File: src/rtl/alu.sv
// rtl/alu.sv - RV32I execute-stage ALU with combinational result and registered EX/MEM copy
// Optional zero flag outputs (o_zero, o_zero_q) are present when ALU_FLAGS_EN is defined.
module alu #(
  parameter int DATA_W = 32,
  parameter int OP_W   = 4
) (
  input  logic              i_clk,
  input  logic              i_rst,
  input  logic [DATA_W-1:0] i_op_a,
  input  logic [DATA_W-1:0] i_op_b,
  input  logic [OP_W-1:0]   i_alu_op,
  input  logic              i_valid,
  output logic [DATA_W-1:0] o_alu_data,
  output logic [DATA_W-1:0] o_alu_data_q,
`ifdef ALU_FLAGS_EN
  output logic              o_zero,
  output logic              o_zero_q,
`endif
  output logic              o_valid_q
);

  localparam logic [OP_W-1:0] OP_ADD  = 4'b0000;
  localparam logic [OP_W-1:0] OP_SUB  = 4'b0001;
  localparam logic [OP_W-1:0] OP_SLT  = 4'b0010;
  localparam logic [OP_W-1:0] OP_SLTU = 4'b0011;
  localparam logic [OP_W-1:0] OP_XOR  = 4'b0100;
  localparam logic [OP_W-1:0] OP_OR   = 4'b0101;
  localparam logic [OP_W-1:0] OP_AND  = 4'b0110;
  localparam logic [OP_W-1:0] OP_SLL  = 4'b0111;
  localparam logic [OP_W-1:0] OP_SRL  = 4'b1000;
  localparam logic [OP_W-1:0] OP_SRA  = 4'b1001;

  logic [4:0] shamt;
  logic       lt_signed;
  logic       lt_unsigned;

  // Only the low five bits of operand B select the shift distance.
  assign shamt       = i_op_b[4:0];
  assign lt_signed   = $signed(i_op_a) < $signed(i_op_b);
  assign lt_unsigned = i_op_a < i_op_b;

  always_comb begin
    o_alu_data = '0;
    case (i_alu_op)
      OP_ADD:  o_alu_data = i_op_a + i_op_b;
      OP_SUB:  o_alu_data = i_op_a - i_op_b;
      OP_SLT:  o_alu_data = {{(DATA_W-1){1'b0}}, lt_signed};
      OP_SLTU: o_alu_data = {{(DATA_W-1){1'b0}}, lt_unsigned};
      OP_XOR:  o_alu_data = i_op_a ^ i_op_b;
      OP_OR:   o_alu_data = i_op_a | i_op_b;
      OP_AND:  o_alu_data = i_op_a & i_op_b;
      OP_SLL:  o_alu_data = i_op_a << shamt;
      OP_SRL:  o_alu_data = i_op_a >> shamt;
      OP_SRA:  o_alu_data = $unsigned($signed(i_op_a) >>> shamt);
      default: o_alu_data = '0;
    endcase
  end

`ifdef ALU_FLAGS_EN
  assign o_zero = (o_alu_data == '0);

  always_ff @(posedge i_clk) begin
    if (i_rst) begin
      o_zero_q <= 1'b0;
    end else begin
      o_zero_q <= o_zero;
    end
  end
`endif

  // Data is captured every cycle; downstream qualifies it with o_valid_q.
  always_ff @(posedge i_clk) begin
    if (i_rst) begin
      o_alu_data_q <= '0;
      o_valid_q    <= 1'b0;
    end else begin
      o_alu_data_q <= o_alu_data;
      o_valid_q    <= i_valid;
    end
  end

endmodule

File: config.mk
export PLATFORM = ihp-sg13g2
export DESIGN_NAME = alu
export DESIGN_NICKNAME = d
export VERILOG_FILES = /design/src/rtl/alu.sv
export SDC_FILE = /design/constraint.sdc
export NUM_CORES = 1
export LEC_CHECK = 0
export BUFFER_PORTS_ARGS = -buffer_cell sg13g2_buf_2
export CORE_UTILIZATION = 35
export DETAILED_ROUTE_END_ITERATION = 10
export PLACE_DENSITY = 0.63
export SLEW_MARGIN = 10
export SYNTH_ARGS = -nofsm -noshare
export SYNTH_HDL_FRONTEND = slang
export SYNTH_SLANG_ARGS = --single-unit
File: constraint.sdc
create_clock -name i_clk -period 4.6 [get_ports i_clk]
set_input_delay 0.92 -clock i_clk [delete_from_list [all_inputs] [get_ports i_clk]]
set_output_delay 0.92 -clock i_clk [all_outputs]
set_load 0.02 [all_outputs]
==> metrics, run 1 <==
status finished clean; Port Buf Inserts 135; Clock Path Buffers 2; Synth top area share 12.3%; CTS Buf Count 9; Rows 54; Pwr Total 1.35 mW; Syn Inst Count 1440; commonest non-fill, non-tap cell in the layout nor2_1; hpwl dp 40.6 mm; worst min-delay path category input port to register; signal arrival time at the worst endpoint 3280 ps; crit start category input port; setup bufs post-CTS 0; die height 244 um; fraction of layout cells with a size suffix above 1 9.46%; Pins Over Slew Limit 0; Primary FF master, synth dfrbpq_1; GRT Overall Usage 10.5%; Crit Path Max Fanout 8; hold wc startpoint i_valid; drt via density 6.81; ant diodes 0; initial antenna violation count 0; Tmin final 4200 ps; Filler cells 2951; register area 1620 um2; core area 42500 um2; number of max-cap violations 0; post-route insts no fill 1618; #FFs+latches synth 33; Inst Count DP 1602; DRC viols 0; syn_area_per_cell 10.6 um2; Starting Density 35.8%; GP Congestion 0.564; Peak supply drop 0.00165 V; Ports 136; post-synthesis sequential area ratio 10.6%; H-tree depth 3; hold path depth 2; Post-CTS Resized 0; total gr overflow 0; TritonCTS clock tree done; worst slew pin tran 548 ps; distinct cell type count after synthesis 38; Cell Pwr Density 80.6 nW/um2; root cell of the clock tree buf_8; most frequent cells in the layout nor2_1, o21ai_1, nand2_1; Sum Neg Setup Slack 0 ps; max-fanout violation count 0; largest net degree at the start of global routing 9; final hold viol count 0; Area Growth Syn to Fin 9.79%; ranking of synthesized cells by area mux2_1, o21ai_1, dfrbpq_1; FMAX 238 MHz; Layout Nets 1684; ANT nets after route 0; die area 59400 um2; period utilization 91.3%; hold buffer count at cts 0; drt first pass iters 5; relative slew slack 78.1%; Vias 11000; Multi-input gate area 12000 um2; final WL 48.1 mm; Critical Path RT 3680 ps; area leader, netlist mux2_1; DRT iter0 DRCs 1027; chip width 244 um; first-pass GRT wire length 72.5 mm; Synth Warn # 1; Leak 1650 nW; vias in the first global route 10400; Well Taps 0; RSZ-0062 raised after global routing false; Hold Path Sink o_valid_q$_SDFF_PP0_; crit end category output pin; final setup vio count 0; Mapped Area 15200 um2; critical path class input port to output pin; Reg clk slew, reported paths 30 ps; Wirelength per Cell 29.7 um; CTS sink count 33
where the power goes:
part / switching, mW / internal, mW
Clock: 0.102 / 0.148
Combinational: 0.414 / 0.267
Sequential: 0.00263 / 0.414
critical path: stages:
cell	delay [ps]
buf_2	90
a21oi_1	110
a21o_1	160
a21oi_1	110
a221oi_1	150
buf_2	180
nand4_1	130
a21o_1	140
a221oi_1	260
a21o_2	200
nand4_1	150
a221oi_1	200
a21oi_1	120
mux2_1	180
nand2_1	60
buf_2	100
cell families after synthesis:
family,count (synthesis),synth area share [%]
compound gates,427,28.3
simple gates,629,34.0
other cells,1,0.0476
flops,33,10.6
xor+xnor,45,4.29
mux,104,12.5
buf+inv,201,10.3
cells in the mapped netlist (3+ instances only):
| library cell | number |
|---|---|
| buf_8 | 4 |
| a221oi_1 | 49 |
| mux2_1 | 103 |
| nor2b_1 | 57 |
| dfrbpq_1 | 33 |
| a22oi_1 | 21 |
| and4_1 | 3 |
| or2_1 | 9 |
| nor4_1 | 10 |
| nand3b_1 | 4 |
| buf_4 | 13 |
| buf_1 | 120 |
| nand2_1 | 179 |
| or4_1 | 3 |
| o21ai_1 | 183 |
| and3_1 | 4 |
| xnor2_1 | 25 |
| nor2_1 | 191 |
| buf_2 | 13 |
| or3_1 | 4 |
| a21o_1 | 34 |
| nor3_1 | 41 |
| a21oi_1 | 138 |
| nand2b_1 | 38 |
| nand4_1 | 13 |
| inv_1 | 49 |
| xor2_1 | 20 |
| and2_1 | 36 |
| nand3_1 | 34 |
through the flow:
step           hold slack, ps  setup WS, ps  area (um2)  util [%]
4_1_cts                   871           430       16700      39.3
3_3_place_gp             1070           484       16500      38.7
2_1_floorplan            1010           808       15500         -
3_5_place_dp             1080           439       16500      38.7
6_report                  891           402       16700      39.3
5_1_grt                   868           170       16700      39.3
layout make-up:
class	instances	share of cell area [%]
multi-input cells	1205	72.0
inverters	51	1.75
clock inverters	7	0.228
clock buffers	9	1.27
repair buffers	280	13.6
tie cells	33	1.43
flip-flops and latches	33	9.66
worst max path at each step:
stage,from,endpoint,depth (start not counted)
after global placement,i_op_b[6],o_alu_data[29],16
after detailed placement,i_op_a[0],o_alu_data[26],16
after floorplan,i_op_a[0],o_alu_data[26],17
after CTS,i_op_a[0],o_alu_data[26],16
after global routing,i_op_a[0],o_alu_data[31],17
final,i_op_a[0],o_alu_data[26],16
layer usage:
layer | routed length (um) | GRT usage (%)
Metal2 | 22300 | 25.5
Metal3 | 21800 | 16.9
Metal5 | 59 | 0
Metal4 | 3940 | 0.249
state kept, by name, summed over array words and instances, names as in the netlist:
register	flops
o_alu_data_q	32
o_valid_q	1
No activity file was read; power rests on OpenSTA's default activity.
==> inputs of run 2 (changes only) <==
--- a/config.mk
+++ b/config.mk
@@ -7,7 +7,9 @@
 export LEC_CHECK = 0
 export BUFFER_PORTS_ARGS = -buffer_cell sg13g2_buf_2
 export CORE_UTILIZATION = 35
+export CTS_CLUSTER_SIZE = 7
 export DETAILED_ROUTE_END_ITERATION = 10
+export GPL_TIMING_DRIVEN = 0
 export PLACE_DENSITY = 0.63
 export SLEW_MARGIN = 10
 export SYNTH_ARGS = -nofsm -noshare
==> metrics, run 2 (synthesis gave the netlist of run 1 again) <==
status finished clean; Leak 1610 nW; register with the most flip-flops o_alu_data_q; Ports 136; commonest non-fill, non-tap cell in the layout buf_1; first-pass GRT wire length 83.6 mm; Largest regs o_alu_data_q (32), o_valid_q (1); CTS sink count 33; power share of the sequential group 29.7%; combinational share of power 52.5%; Wirelength per Cell 34.2 um; drt via density 6.99; critical path's slowest cell xnor2_1; vias in the first global route 11200; worst path cell trace buf_8 > buf_1 > xnor2_1 > nor4_2 > and2_1 > a221oi_1 > buf_4 > nand4_1 > a21o_1 > a221oi_1 > buf_4 > a21o_2 > nand4_1 > a221oi_1 > a21oi_1 > mux2_1 > nand2_1 > buf_2; core area 42500 um2; ANT nets after route 0; crit end category output pin; drt first pass iters 6; die area 59400 um2; Clock Path Buffers 2; chip width 244 um; Rows 54; critical path class input port to output pin; Cell Pwr Density 80.7 nW/um2; buffers and inverters on the worst path 5; number of max-cap violations 0; RSZ-0062 raised after global routing false; Metal2 Track Usage GR 28.4%; hold wc startpoint i_valid; final WL 58.0 mm; FMAX 224 MHz; H-tree depth 3; crit start category input port; CP delay by family, top compound AO/OA/AOI/OAI gates; Pwr Total 1.40 mW; DRT iter0 DRCs 1319; Port Buf Inserts 90; DRC viols 0; largest net degree at the start of global routing 9; worst slew pin tran 680 ps; hpwl dp 49.6 mm; sw power 557 uW; Largest register FFs 32; GP Congestion 0.641; Crit Path Max Fanout 8; Layout Nets 1760; Vias 11800; switch share 39.7%; die height 244 um; hold buffer count at cts 0; Largest stage delay, worst path 230 ps; Metal4 Usage GRT 1.96%; Hold Path Sink o_valid_q$_SDFF_PP0_; TritonCTS clock tree done; Well Taps 0; Clock Power Share 17.8%; Metal3 global-route usage 20.8%; root cell of the clock tree buf_8; total gr overflow 0; most frequent cells in the layout buf_1, nor2_1, o21ai_1; relative slew slack 72.9%; max-fanout violation count 0; final setup vio count 0; ant diodes 0; GR peak layer Metal2; most used cell, CP a221oi_1; Reg clk slew, reported paths 30 ps; Tmin final 4460 ps; final hold viol count 0; period utilization 97.0%; worst min-delay path category input port to register; Starting Density 35.8%; fraction of layout cells with a size suffix above 1 8.15%; Sum Neg Setup Slack 0 ps; signal arrival time at the worst endpoint 3540 ps; Peak supply drop 0.00183 V; GRT Overall Usage 12.6%; Critical Path RT 3680 ps; hold path depth 2; Pins Over Slew Limit 0; Int Pwr 843 uW; initial antenna violation count 0; Area Growth Syn to Fin 14.1%; CTS Buf Count 9
==> run 2: cell count changes in the layout (fill, tap and decap cells not counted) <==
cell,delta
buf_8,+4
buf_4,+13
buf_1,+91
buf_2,-32
==> run 2: how the worst max path moves through the flow <==
stage / start / to / slack, ps / cells after the start
4_1_cts: i_op_a[1] / o_alu_data[26] / 150 / 20
3_3_place_gp: i_op_a[1] / o_alu_data[26] / 390 / 19
3_5_place_dp: i_op_a[1] / o_alu_data[26] / 160 / 20
5_1_grt: i_op_a[1] / o_alu_data[26] / 6 / 20
6_report: i_op_a[6] / o_alu_data[26] / 140 / 18
2_1_floorplan: i_op_a[0] / o_alu_data[26] / 810 / 17
==> run 2: cell type report <==
| cell class | count | area [um2] |
|---|---|---|
| inverters | 51 | 292 |
| plain buffers | 150 | 1270 |
| tie cells | 33 | 240 |
| multi-input cells | 1205 | 12000 |
| clock buffers | 9 | 212 |
| clock inverters | 7 | 38.1 |
| repair buffers | 206 | 1660 |
| flip-flops and latches | 33 | 1620 |
| fillers | 2940 | 25100 |
==> run 2: per-layer routing <==
layer,share of wire [%],vias up,routed length (um)
Metal2,41,5469,23900
Metal4,12,58,7230
Metal3,46,847,26400
Metal5,0.69,-,398
Metal1,-,5465,-
==> run 2: per-stage QoR <==
step	cell area [um2]	std cells	util [%]	worst slack, ps	hold WS [ps]
floorplan	15500	1472	-	808	1010
global placement	16300	1562	38.3	389	1070
detailed placement	17100	1673	40.2	159	1070
CTS	17300	1689	40.8	146	874
global route	17400	1694	40.9	5.89	869
finish	17400	1694	40.9	137	893
==> run 2: power groups by stage <==
stage	sequential [mW]	combinational, mW	clock [mW]
global route	0.417	0.787	0.270
finish	0.417	0.736	0.250
floorplan	0.432	0.468	0
CTS	0.417	0.712	0.256
detailed placement	0.420	0.709	0
global placement	0.420	0.676	0
==> run 2: repair_timing <==
item,CTS,global route
endpoints found under the setup margin,0,3
resized for setup,0,1
setup buffers,0,5
==> inputs of run 3 (changes only) <==
--- a/config.mk
+++ b/config.mk
@@ -6,12 +6,12 @@
 export NUM_CORES = 1
 export LEC_CHECK = 0
 export BUFFER_PORTS_ARGS = -buffer_cell sg13g2_buf_2
+export CORE_MARGIN = 35
 export CORE_UTILIZATION = 35
 export CTS_CLUSTER_SIZE = 7
 export DETAILED_ROUTE_END_ITERATION = 10
 export GPL_TIMING_DRIVEN = 0
 export PLACE_DENSITY = 0.63
-export SLEW_MARGIN = 10
 export SYNTH_ARGS = -nofsm -noshare
 export SYNTH_HDL_FRONTEND = slang
 export SYNTH_SLANG_ARGS = --single-unit
==> metrics, run 3 (synthesis gave the netlist of run 1 again) <==
status finished clean; register with the most flip-flops o_alu_data_q; hold wc startpoint i_valid; GRT Overall Usage 9.90%; largest net degree at the start of global routing 9; worst path cell trace buf_8 > buf_1 > xnor2_1 > nor4_2 > and2_1 > a221oi_1 > buf_4 > nand4_1 > a21o_1 > a221oi_1 > buf_4 > a21o_2 > nand4_1 > a221oi_1 > a21oi_2 > mux2_1 > nand2_1 > buf_2; Starting Density 35.8%; drt first pass iters 5; crit start category input port; period utilization 96.4%; Pins Over Slew Limit 0; GP Congestion 0.625; initial antenna violation count 0; hpwl dp 52.6 mm; final setup vio count 0; die area 77600 um2; crit end category output pin; Largest stage delay, worst path 240 ps; Sum Neg Setup Slack 0 ps; chip width 279 um; fraction of layout cells with a size suffix above 1 8.15%; total gr overflow 0; most used cell, CP a221oi_1; ant diodes 0; relative slew slack 68.4%; hold buffer count at cts 0; DRT iter0 DRCs 1197; Min Hold Slack 891 ps; critical path class input port to output pin; Ports 136; Tmin final 4430 ps; FMAX 226 MHz; Leak 1620 nW; number of max-cap violations 0; most frequent cells in the layout buf_1, nor2_1, o21ai_1; root cell of the clock tree buf_8; signal arrival time at the worst endpoint 3510 ps; max-fanout violation count 0; Port Buf Inserts 90; Area Growth Syn to Fin 14.1%; H-tree depth 3; final hold viol count 0; Filler cells 2886; Largest register FFs 32; CTS Buf Count 9; Hold Path Sink o_valid_q$_SDFF_PP0_; hold path depth 2; Reg clk slew, reported paths 30 ps; critical path's slowest cell xnor2_1; RSZ-0062 raised after global routing false; vias in the first global route 11100; die height 279 um; Well Taps 0; Rows 54; drt via density 7.06; worst slew pin tran 791 ps; core area 42500 um2; Critical Path RT 3680 ps; Layout Nets 1760; Peak supply drop 0.00177 V; Cell Pwr Density 80.8 nW/um2; Crit Path Max Fanout 8; ANT nets after route 0; first-pass GRT wire length 85.2 mm; TritonCTS clock tree done; commonest non-fill, non-tap cell in the layout buf_1; DRC viols 0; final WL 61.1 mm; worst min-delay path category input port to register; Largest regs o_alu_data_q (32), o_valid_q (1); Vias 12000; Clock Path Buffers 2; Wirelength per Cell 36.0 um; CTS sink count 33
-- run 3: cell types whose count changed in the layout (fill, tap and decap cells not counted) --
cell | before | now
a21oi_1 | 138 | 137
a21oi_2 | 1 | 2
buf_1 | 234 | 235
buf_2 | 105 | 104
-- run 3: report_power, final --
| part | internal (mW) | switching [mW] |
|---|---|---|
| Clock | 0.148 | 0.0964 |
| Combinational | 0.282 | 0.459 |
| Sequential | 0.414 | 0.00261 |
-- run 3: what timing repair did --
item,in CTS,in global routing
setup endpoints to repair,0,1
setup buffers,0,5
resized for setup,0,2
-- run 3: through the flow --
step / utilization, % / setup WS [ps] / cells / cell area [um2] / power, mW
after floorplan: - / 808 / 1472 / 15500 / 0.900
after CTS: 40.8 / 150 / 1689 / 17300 / 1.39
after global placement: 38.3 / 360 / 1562 / 16300 / 1.10
final: 40.9 / 166 / 1694 / 17400 / 1.40
after global routing: 40.9 / 34.1 / 1694 / 17400 / 1.47
after detailed placement: 40.2 / 162 / 1673 / 17100 / 1.14
-- run 3: layer usage --
metal	wire, um	up-vias	GRT usage, %
Metal5	837	-	0.133
Metal4	8120	86	1.45
Metal3	26800	911	15.8
Metal2	25300	5499	23.0
Metal1	-	5470	-
-- run 3: how the worst max path moves through the flow --
stage	slack, ps	to	depth (start not counted)	start
global placement	360	o_alu_data[26]	19	i_op_a[1]
CTS	150	o_alu_data[26]	20	i_op_a[1]
detailed placement	160	o_alu_data[26]	20	i_op_a[1]
finish	170	o_alu_data[26]	18	i_op_a[6]
floorplan	810	o_alu_data[26]	17	i_op_a[0]
global route	30	o_alu_data[26]	18	i_op_a[6]
-- run 3: cell type report --
class	instances	area, um2	share of cell area, %
buffer	150	1270	7.32
clock buffer	9	212	1.22
timing repair buffer	206	1660	9.55
clock inverter	7	38.1	0.219
multi-input combinational	1205	12100	69.3
tie	33	240	1.38
sequential	33	1620	9.30
inverter	51	292	1.68
-- run 3: worst max-delay path, delay by kind of cell --
family | cells | cell delay [ps]
mux | 1 | 180
xor+xnor | 1 | 240
buf+inv | 5 | 680
compound gates | 6 | 950
simple gates | 5 | 540
